[config.mk]
export PLATFORM = ihp-sg13g2
export DESIGN_NAME = j1a_bus_responder
export DESIGN_NICKNAME = d
export VERILOG_FILES = /design/src/rtl/j1a_bus_responder.sv
export SDC_FILE = /design/constraint.sdc
export NUM_CORES = 1
export LEC_CHECK = 0
export BUFFER_PORTS_ARGS = -buffer_cell sg13g2_buf_2
export CELL_PAD_IN_SITES_DETAIL_PLACEMENT = 0
export CELL_PAD_IN_SITES_GLOBAL_PLACEMENT = 2
export CORE_MARGIN = 25
export CORE_UTILIZATION = 30
export CTS_CLUSTER_SIZE = 7
export DETAILED_ROUTE_END_ITERATION = 8
export PLACE_DENSITY_LB_ADDON = 0.08
export RECOVER_POWER = 50
export SLEW_MARGIN = 15
export SYNTH_ARGS = -nofsm -noshare
export SYNTH_HDL_FRONTEND = slang
export SYNTH_SLANG_ARGS = --single-unit
[constraint.sdc]
create_clock -name sys_clk_i -period 1.4 [get_ports sys_clk_i]
set_clock_uncertainty 0.15 [all_clocks]
set_input_delay 0.07 -clock sys_clk_i [delete_from_list [all_inputs] [get_ports sys_clk_i]]
set_output_delay 0.07 -clock sys_clk_i [all_outputs]
set_load 0.02 [all_outputs]
[src/rtl/j1a_bus_responder.sv]
// j1a_bus_responder: serializes J1A instruction fetch and data access onto one memory.
// Optional store write-protect of instruction space: define J1A_INS_WP_EN.
module j1a_bus_responder #(
    parameter int unsigned MEM_WAIT = 1,
    parameter logic [1:0]  INS_PAGE = 2'b00
) (
    input  logic        sys_clk_i,
    input  logic        sys_res_n_i,
    input  logic [12:0] ins_adr_i,
    input  logic        ins_cyc_i,
    output logic [15:0] ins_dat_o,
    input  logic [14:0] dat_adr_i,
    input  logic [15:0] dat_dat_i,
    output logic [15:0] dat_dat_o,
    input  logic        dat_we_i,
    input  logic        dat_cyc_i,
    input  logic        shr_stb_i,
    output logic        shr_ack_o,
    output logic [14:0] mem_adr_o,
    output logic [15:0] mem_dat_o,
    input  logic [15:0] mem_dat_i,
    output logic        mem_en_o,
    output logic        mem_we_o
);

    localparam logic [1:0] S_IDLE = 2'd0;
    localparam logic [1:0] S_INS  = 2'd1;
    localparam logic [1:0] S_DAT  = 2'd2;
    localparam logic [1:0] S_ACK  = 2'd3;

    localparam logic [3:0] WAIT_LAST = 4'(MEM_WAIT);

    logic [1:0]  state;
    logic [3:0]  wcnt;
    logic        req_d;
    logic        abort;
    logic [14:0] dat_adr_q;
    logic        dat_we_q;
    logic        last;
    logic        start;
    logic        wp;

    assign last  = (wcnt == WAIT_LAST);
    assign start = shr_stb_i & (ins_cyc_i | dat_cyc_i);

`ifdef J1A_INS_WP_EN
    assign wp = (dat_adr_q[14:13] == INS_PAGE);
`else
    assign wp = 1'b0;
`endif

    // Memory and bus outputs decoded from the current phase.
    always_comb begin
        mem_en_o  = 1'b0;
        mem_we_o  = 1'b0;
        mem_adr_o = 15'd0;
        shr_ack_o = 1'b0;
        unique case (state)
            S_INS: begin
                mem_en_o  = 1'b1;
                mem_adr_o = {INS_PAGE, ins_adr_i};
            end
            S_DAT: begin
                mem_en_o  = 1'b1;
                mem_we_o  = dat_we_q & ~wp;
                mem_adr_o = dat_adr_q;
            end
            S_ACK: begin
                shr_ack_o = shr_stb_i & ~abort;
            end
            default: begin
                mem_en_o = 1'b0;
            end
        endcase
    end

    // Phase sequencing, wait counting and request latching.
    always_ff @(posedge sys_clk_i or negedge sys_res_n_i) begin
        if (!sys_res_n_i) begin
            state     <= S_IDLE;
            wcnt      <= 4'd0;
            req_d     <= 1'b0;
            abort     <= 1'b0;
            dat_adr_q <= 15'd0;
            dat_we_q  <= 1'b0;
            mem_dat_o <= 16'd0;
        end else begin
            unique case (state)
                S_IDLE: begin
                    abort <= 1'b0;
                    wcnt  <= 4'd0;
                    if (start) begin
                        req_d     <= dat_cyc_i;
                        dat_adr_q <= dat_adr_i;
                        dat_we_q  <= dat_we_i;
                        mem_dat_o <= dat_dat_i;
                        state     <= ins_cyc_i ? S_INS : S_DAT;
                    end
                end
                S_INS: begin
                    if (!shr_stb_i) abort <= 1'b1;
                    if (last) begin
                        wcnt  <= 4'd0;
                        state <= req_d ? S_DAT : S_ACK;
                    end else begin
                        wcnt <= wcnt + 4'd1;
                    end
                end
                S_DAT: begin
                    if (!shr_stb_i) abort <= 1'b1;
                    if (last) begin
                        wcnt  <= 4'd0;
                        state <= S_ACK;
                    end else begin
                        wcnt <= wcnt + 4'd1;
                    end
                end
                default: begin
                    state <= S_IDLE;
                end
            endcase
        end
    end

    // Fetched instruction word, captured on the last cycle of the fetch.
    always_ff @(posedge sys_clk_i or negedge sys_res_n_i) begin
        if (!sys_res_n_i) begin
            ins_dat_o <= 16'd0;
        end else if (state == S_INS && last) begin
            ins_dat_o <= mem_dat_i;
        end
    end

    // Load datum, captured on the last cycle of a data read only.
    always_ff @(posedge sys_clk_i or negedge sys_res_n_i) begin
        if (!sys_res_n_i) begin
            dat_dat_o <= 16'd0;
        end else if (state == S_DAT && last && !dat_we_q) begin
            dat_dat_o <= mem_dat_i;
        end
    end

endmodule

Yosys cells after proc, flatten, opt, wreduce, memory -nomap -nowiden
Cells that the tools add are included.
{"block": "totals", "reg_bits": 72, "out_inout_bits": 66}
{"block": "op_classes", "add_sub_neg": 1, "eq_ne": 8, "mux": 14, "bitwise": 4, "n_reduce_logical": 10}
{"op": "$pmux 15 s2", "count": 1}
{"op": "$mux 2", "count": 4}
{"op": "$ne 2x2->1 const B", "count": 4}
{"op": "$pmux 4 s2", "count": 1}
{"op": "$pmux 2 s3", "count": 1}
{"op": "$mux 1", "count": 5}
{"op": "$add 4x1->4 const B", "count": 1}
{"op": "$eq 2x2->1 const B", "count": 2}
{"op": "$eq 4x1->1 const B", "count": 1}
{"op": "$mux 4", "count": 1}
{"op": "$reduce_and 2->1", "count": 2}
{"op": "$logic_and 1x1->1", "count": 3}
{"op": "$reduce_and 3->1", "count": 1}
{"op": "$and 1x1->1", "count": 2}
{"op": "$eq 2x1->1 const B", "count": 1}
{"op": "$logic_not 2->1", "count": 1}
{"op": "$pmux 1 s2", "count": 1}
{"op": "$reduce_bool 2->1", "count": 1}
{"op": "$reduce_or 2->1", "count": 1}
{"op": "$logic_not 1->1", "count": 1}
{"op": "$not 1->1", "count": 1}
{"op": "$or 1x1->1", "count": 1}

Logic depth before layout (Yosys ltp)
Gate-level depths: netlist of the first run.
{"block": "depth", "ltp_word": 4, "depth_mapped": 6, "mapped_depth_nobuf": 3}

Least setup slack after synthesis of the first run
OpenSTA, ideal clock, no wires.
{"block": "synth_path", "path_kind": "reg-to-reg", "start": "register state[0]", "end": "register dat_dat_o[10]", "arrival_time_ps": 1043, "required_time_ps": 1128, "setup_slack_ps": 85, "path_stages_with_launch": 6, "n_path_buf": 2, "cell_sequence": "dfrbpq_1 -> buf_16 -> nand2b_1 -> nor4_2 -> buf_8 -> mux2_1"}
{"block": "synth_via", "elab_chain_len": 3}
{"item": "start: declaration", "line": "33", "source": "logic [1:0] state;"}
{"item": "start signal: assignment", "line": "97", "source": "state <= ins_cyc_i ? S_INS : S_DAT;"}
{"item": "start signal: assignment", "line": "104", "source": "state <= req_d ? S_DAT : S_ACK;"}
{"item": "$eq 2x2->1", "line": "138", "source": "end else if (state == S_DAT && last && !dat_we_q) begin"}
{"item": "$logic_and 1x1->1 (2 in a row)", "line": "138"}
{"item": "end signal: assignment", "line": "139", "source": "dat_dat_o <= mem_dat_i;"}
{"item": "end: declaration", "line": "14", "source": "output logic [15:0] dat_dat_o,"}
No other way between the ends.
A chain may end at the register's enable or synchronous reset.

Final worst setup path of the first run
{"block": "layout_path", "start": "register state[0]", "end": "output port mem_adr_o[9]"}
{"block": "layout_via", "elab_chain_len": 2, "word_cells_on_any_way": 3}
{"item": "$eq 2x2->1 or $eq 2x1->1 (tied branches)", "line": "58", "source": "unique case (state)"}
{"item": "$pmux 15 s2 *", "line": "58"}
{"item": "end: declaration", "line": "19", "source": "output logic [14:0] mem_adr_o,"}
Mark *: on every way between the ends. The rest lies on a longest branch, timed or not.

==> impl_metrics.tcl, run 1 <==
set metrics [dict create \
    final_nets 511 \
    grt-ovfl-total 0 \
    cp_max_fo 8 \
    grt_pass1_vias 2684 \
    wl_mm 13.6 \
    n_tap_cell 0 \
    syn_area_mm2 0.00549 \
    yosys.area.top_type_share_pct 64.2 \
    p_per_area_mw_per_mm2 1060 \
    finish.instance_area_mm2 0.00811 \
    worstSetupStartpoint "state[0]" \
    ir_worst_vdd_mv 5.63 \
    clk_latency_ps 320 \
    grt_max_degree 17 \
    numCtsBuffers 17 \
    fillers 1064 \
    violations "fanout limit" \
    synth_compound_area_share_pct 4.05 \
    vias 2324 \
    drc 0 \
    avgSynthCellArea_um2 25.4 \
    die_w_um 185 \
    viasPerCell 5.15 \
    synth_warnings 1 \
    detail-route-antenna-nets 0 \
    antenna_found_initial 0 \
    track_usage_pct 5.42 \
    die_area_mm2 0.0343 \
    synthTopCellsByCount "dfrbpq_1, mux2_1, inv_1" \
    ys_seq_elements 72 \
    finalHoldViolations 0 \
    synthDistinctLibCells 28 \
    power_frac_clock_pct 16.7 \
    core_mm2 0.0178 \
    status "finished, violations left" \
    comb_power_share_pct 31.2 \
    synth-xor-area-share_pct 0.264 \
    synth_most_common_cell "dfrbpq_1" \
    cp_data_arrival_time_ps 1090 \
    slew_headroom_pct 90.2 \
    clock.fmax_mhz 764 \
    dp_hpwl_mm 10.8 \
    finalMaxSlewViolations 0 \
    yosys.area_share.simple_pct 5.19 \
    drt_iter0_drc 50 \
    synth_cells 216 \
    rsz0062_at_grt "true" \
    drv_fanout 1 \
    critPathLaunchType "register" \
    row_count 35 \
    min_path_type "reg2reg" \
    tightest_slew_ps 246 \
    die_h_um 185 \
    path_class "reg2out" \
    min_period_over_period_pct 93.5 \
    start_util_pct 30.8 \
    cts_buffer_depth 2 \
    multi_input_area_mm2 0.00173 \
    io_buffers 131 \
    cts_sinks 72 \
    syn_nets 282 \
    cell_internal_pwr_mw 6.34 \
    p_seq_share_pct 52.1 \
    cts-root-buf "buf_4" \
    endpoint_kind "output port" \
    routedWlPerCell_um 30.2 \
    synth_flop_cell "dfrbpq_1" \
    critical_path_required_ps 1180 \
    seq_area_mm2 0.00353 \
    setup_violations 0 \
    grt_pass1_wl_mm 19.8 \
    period_minus_slack_ps 1310 \
    io-pin-count 132 \
    r2r-start "state[1]" \
    firstDrtPassIters 4 \
    fin_util_pct 45.4 \
    synth.area.top_cells "dfrbpq_1, mux2_1, a22oi_1, inv_1, buf_8" \
    synth_comb_area_leader "multiplexers" \
    hold_start "abort" \
    drive_gt1_share_pct 26.2 \
    drv_cap 0 \
    leakage_nw 671 \
    syn_to_final_growth_pct 47.6 \
    cts_max_level 4 \
    swShare_pct 26.0 \
    synthMuxAreaShare_pct 21.8 \
    clkSlewWorstSetupHoldPaths_ps 30 \
    yosysSeqAreaShare_pct 64.2 \
    cts_tree "done" \
    p_switching_mw 2.23 \
    place_congestion 0.567 \
    placed_area_mm2 0.00680 \
    diodes 0 \
    synth_area_leader_cell "dfrbpq_1" \
]
layout by cell type (no fill, tap or decap), drive strengths merged:
cell	Yosys	layout
dlygate4sd3	0	54
nor4	1	1
mux2	66	66
or2	2	2
xnor2	1	1
a21oi	3	3
o21ai	3	3
nor2	4	4
a21o	1	1
a22oi	13	13
nand4	1	1
buf	11	184
and2	4	4
or3	1	1
dfrbpq	72	72
nor3	4	4
nand2b	2	2
nand3	2	2
and3	1	1
nor2b	4	4
a221oi	1	1
nand2	3	3
inv	16	24
area by class of cell:
class                   instances  area share (%)
flip-flops and latches         72            43.5
multi-input cells             117            21.3
clock buffers                  17            4.83
repair buffers                221            28.7
inverters                      16            1.07
clock inverters                 8           0.537
flip-flops by register name (all words and copies together) (netlist names):
register,count
abort,1
dat_adr_q,15
dat_dat_o,16
dat_we_q,1
ins_dat_o,16
mem_dat_o,16
req_d,1
state,2
wcnt,4
critical path, cell delays in order (launching register included):
cell and delay, ps:
dfrbpq_2 220, nor2b_2 140, buf_8 100, buf_4 110
a22oi_1 60, inv_1 40, buf_2 100
power groups by stage:
| stage | clock network, mW | registers (mW) | logic, mW |
|---|---|---|---|
| 6_report | 1.43 | 4.47 | 2.67 |
| 5_1_grt | 1.57 | 4.57 | 2.91 |
| 4_1_cts | 1.49 | 4.50 | 2.82 |
| 3_5_place_dp | 0 | 4.51 | 2.68 |
| 3_3_place_gp | 0 | 4.52 | 2.67 |
| 2_1_floorplan | 0 | 4.80 | 1.28 |
kinds of logic after synthesis:
group	count (synthesis)
AOI/OAI and AO/OA	21
muxes	66
xor gates and xnor gates	1
DFF	72
buffers and inverters	27
and+or+nand+nor	29
timing repair:
action	4_1_cts	5_1_grt
pin swaps	0	2
endpoints found under the hold margin	74	0
setup endpoints to repair	16	10
hold buffers	54	0
setup buffers	1	4
resized for setup	4	4
worst paths after layout:
kind,endpoint,slack (ps),cells past startpoint
max,mem_adr_o[9],90,6
min,abort,130,2
max reg2reg,mem_dat_o[14],110,4
min reg2reg,abort,130,2
max in group asynchronous,ins_dat_o[9],280,4
min in group asynchronous,dat_adr_q[12],260,2
per-layer routing:
layer | vias to the layer above | part of all wire [%] | track usage (%) | routed length [um]
Metal1 | 1279 | - | - | -
Metal2 | 1039 | 53 | 12.8 | 7180
Metal3 | 6 | 47 | 9.26 | 6430
Metal4 | 0 | 0.16 | 0 | 22
Metal5 | - | 0 | 0 | 0
metrics by stage:
stage	setup WS (ps)	hold slack (ps)	cells	total power [mW]	setup TNS, ps
floorplan	85.4	17.0	216	6.07	0
global placement	109	113	367	7.19	0
detailed placement	114	113	367	7.19	0
CTS	2.66	127	447	8.81	0
global route	-4.50	108	451	9.04	-5.63
finish	90.6	130	451	8.58	0
No activity file was read; power rests on OpenSTA's default activity.
==> run 2, diff against run 1 <==
--- a/config.mk
+++ b/config.mk
@@ -9,9 +9,10 @@
 export CELL_PAD_IN_SITES_DETAIL_PLACEMENT = 0
 export CELL_PAD_IN_SITES_GLOBAL_PLACEMENT = 2
 export CORE_MARGIN = 25
-export CORE_UTILIZATION = 30
+export CORE_UTILIZATION = 34
 export CTS_CLUSTER_SIZE = 7
 export DETAILED_ROUTE_END_ITERATION = 8
+export MAX_ROUTING_LAYER = Metal4
 export PLACE_DENSITY_LB_ADDON = 0.08
 export RECOVER_POWER = 50
 export SLEW_MARGIN = 15
==> constraint.sdc (replaced) <==
create_clock -name sys_clk_i -period 1.5 [get_ports sys_clk_i]
set_clock_uncertainty 0.15 [all_clocks]
set_input_delay 0.075 -clock sys_clk_i [delete_from_list [all_inputs] [get_ports sys_clk_i]]
set_output_delay 0.075 -clock sys_clk_i [all_outputs]
set_load 0.02 [all_outputs]
==> run 2 against run 1 <==
Compared with the run above:
- the flow still finishes with violations (fanout limit)
- sequential cell count stayed put
- clock power decreased by 6%
- global-route usage up 2.7 points
- non-clock buffer count shrank 3
- core utilization increased by 5.9 points
- largest power group unchanged
- combinational power decreased by 8.2%
==> impl_metrics.tcl, run 2 (synthesized netlist as in run 1, its figures left out) <==
set metrics [dict create \
    io-pin-count 132 \
    min_period_over_period_pct 89.2 \
    die_w_um 177 \
    slowest_delay_ps 250 \
    grt_pass1_wl_mm 19.7 \
    violations "fanout limit" \
    antenna_found_initial 0 \
    cp_max_fo 6 \
    critical_path_required_ps 1270 \
    diodes 0 \
    cts_buffer_depth 2 \
    final_cell_mix "buf_2, dfrbpq_1, mux2_1, buf_1, dlygate4sd3_1" \
    rsz0062_at_grt "false" \
    die_h_um 177 \
    io_buffers 131 \
    path_class "reg2out" \
    worst_path_max_delay_cell "dfrbpq_1" \
    grt_pass1_vias 2628 \
    finish.instance_area_mm2 0.00808 \
    final_common_cell "buf_2" \
    placed_area_mm2 0.00681 \
    place_congestion 0.697 \
    path_depth 6 \
    status "finished, violations left" \
    grt_max_degree 17 \
    tns_ps 0 \
    crit_family "buffers and inverters" \
    drv_fanout 1 \
    numCtsBuffers 17 \
    final_nets 508 \
    cts_tree "done" \
    cts_sinks 72 \
    drv_cap 0 \
    track_usage_pct 8.08 \
    syn_to_final_growth_pct 47.0 \
    vias 2320 \
    wl_mm 13.2 \
    drc 0 \
    grt-ovfl-total 0 \
    die_area_mm2 0.0314 \
    finalHoldViolations 0 \
    period_minus_slack_ps 1340 \
    cp_data_arrival_time_ps 1110 \
    leakage_nw 545 \
    tightest_slew_ps 226 \
    drive_gt1_share_pct 27.9 \
    critPathLaunchType "register" \
    clk_latency_ps 330 \
    clkSlewWorstSetupHoldPaths_ps 30 \
    top_regs "dat_dat_o x16, ins_dat_o x16, mem_dat_o x16" \
    n_tap_cell 0 \
    viasPerCell 5.18 \
    drt_iter0_drc 77 \
    worstSetupStartpoint "state[1]" \
    clock.fmax_mhz 747 \
    finalMaxSlewViolations 0 \
    ir_worst_vdd_mv 9.89 \
    dp_hpwl_mm 10.3 \
    r2r-start "wcnt[0]" \
    p_per_area_mw_per_mm2 988 \
    firstDrtPassIters 4 \
    cts_max_level 4 \
    min_path_type "reg2reg" \
    setup_violations 0 \
    detail-route-antenna-nets 0 \
    worstPathBufferInverterCount 4 \
    routedWlPerCell_um 29.5 \
    core_mm2 0.0157 \
    row_count 33 \
    r2r_setup_slack_ps 180 \
    ff2ff_path_depth 5 \
    start_util_pct 34.9 \
    fillers 883 \
    slew_headroom_pct 91.0 \
    cts-root-buf "buf_4" \
    r2r-end "dat_dat_o[14]" \
    path_cells "nor2b_2, buf_8, buf_1, a22oi_1, inv_1, buf_2" \
    critPathCapture "mem_adr_o[2]" \
    endpoint_kind "output port" \
]
-- run 2: cell types whose count changed in the layout (fill, tap and decap cells not counted), sizes merged --
cell,previous run,this run
buf,184,182
dlygate4sd3,54,53
-- run 2: per-stage QoR --
step / hold slack, ps / std cells / power, mW / utilization (%) / worst slack, ps
final: 136 / 448 / 7.98 / 51.3 / 162
after global routing: 123 / 448 / 8.41 / 51.3 / 26.1
after CTS: 133 / 444 / 8.16 / 51.5 / 8.94
after detailed placement: 118 / 367 / 6.69 / 43.3 / 183
after global placement: 118 / 367 / 6.69 / 43.3 / 222
after floorplan: 22.0 / 216 / 5.67 / - / 185
-- run 2: cell type report --
type	instances	area [um2]	share of cell area, %
timing repair buffer	218	2300	28.5
clock inverter	8	43.5	0.539
inverter	16	87.1	1.08
multi-input combinational	117	1720	21.3
clock buffer	17	392	4.85
sequential	72	3530	43.7
-- run 2: timing repair --
| item | in CTS | in global routing |
|---|---|---|
| resized for setup | 2 | 2 |
| hold buffers | 53 | 0 |
| endpoints found under the hold margin | 73 | 0 |
| setup endpoints to repair | 16 | 21 |
| setup buffers | 0 | 4 |
-- run 2: how the worst min path moves through the flow --
stage                             start            end  slack, ps  cells after the start
final                             abort          abort        140                      2
after CTS                 dat_dat_i[12]  mem_dat_o[12]        130                      3
after floorplan             sys_res_n_i          abort         20                      0
after global placement     dat_adr_i[3]   dat_adr_q[3]        120                      2
after global routing       dat_dat_i[0]   mem_dat_o[0]        120                      3
after detailed placement   dat_dat_i[8]   mem_dat_o[8]        120                      2
-- run 2: layer usage --
metal / vias to the layer above / wire length, um / track usage (%)
Metal1: 1284 / - / -
Metal2: 1017 / 7540 / 15.2
Metal3: 19 / 5540 / 8.72
Metal4: 0 / 154 / 0.100
Metal5: - / 0 / -
-- run 2: where the power goes --
group	internal (mW)	total (mW)	switching, mW
Combinational	1.23	2.45	1.23
Sequential	3.86	4.18	0.325
Clock	0.818	1.35	0.526
Total	5.90	7.98	2.08
-- run 2: tightest hold or removal path: cells and delay by family, from the launching register on --
kind | cells | cell delay (ps)
flip-flops | 1 | 180
AO/OA/AOI/OAI | 1 | 40
AND/OR/NAND/NOR | 1 | 30
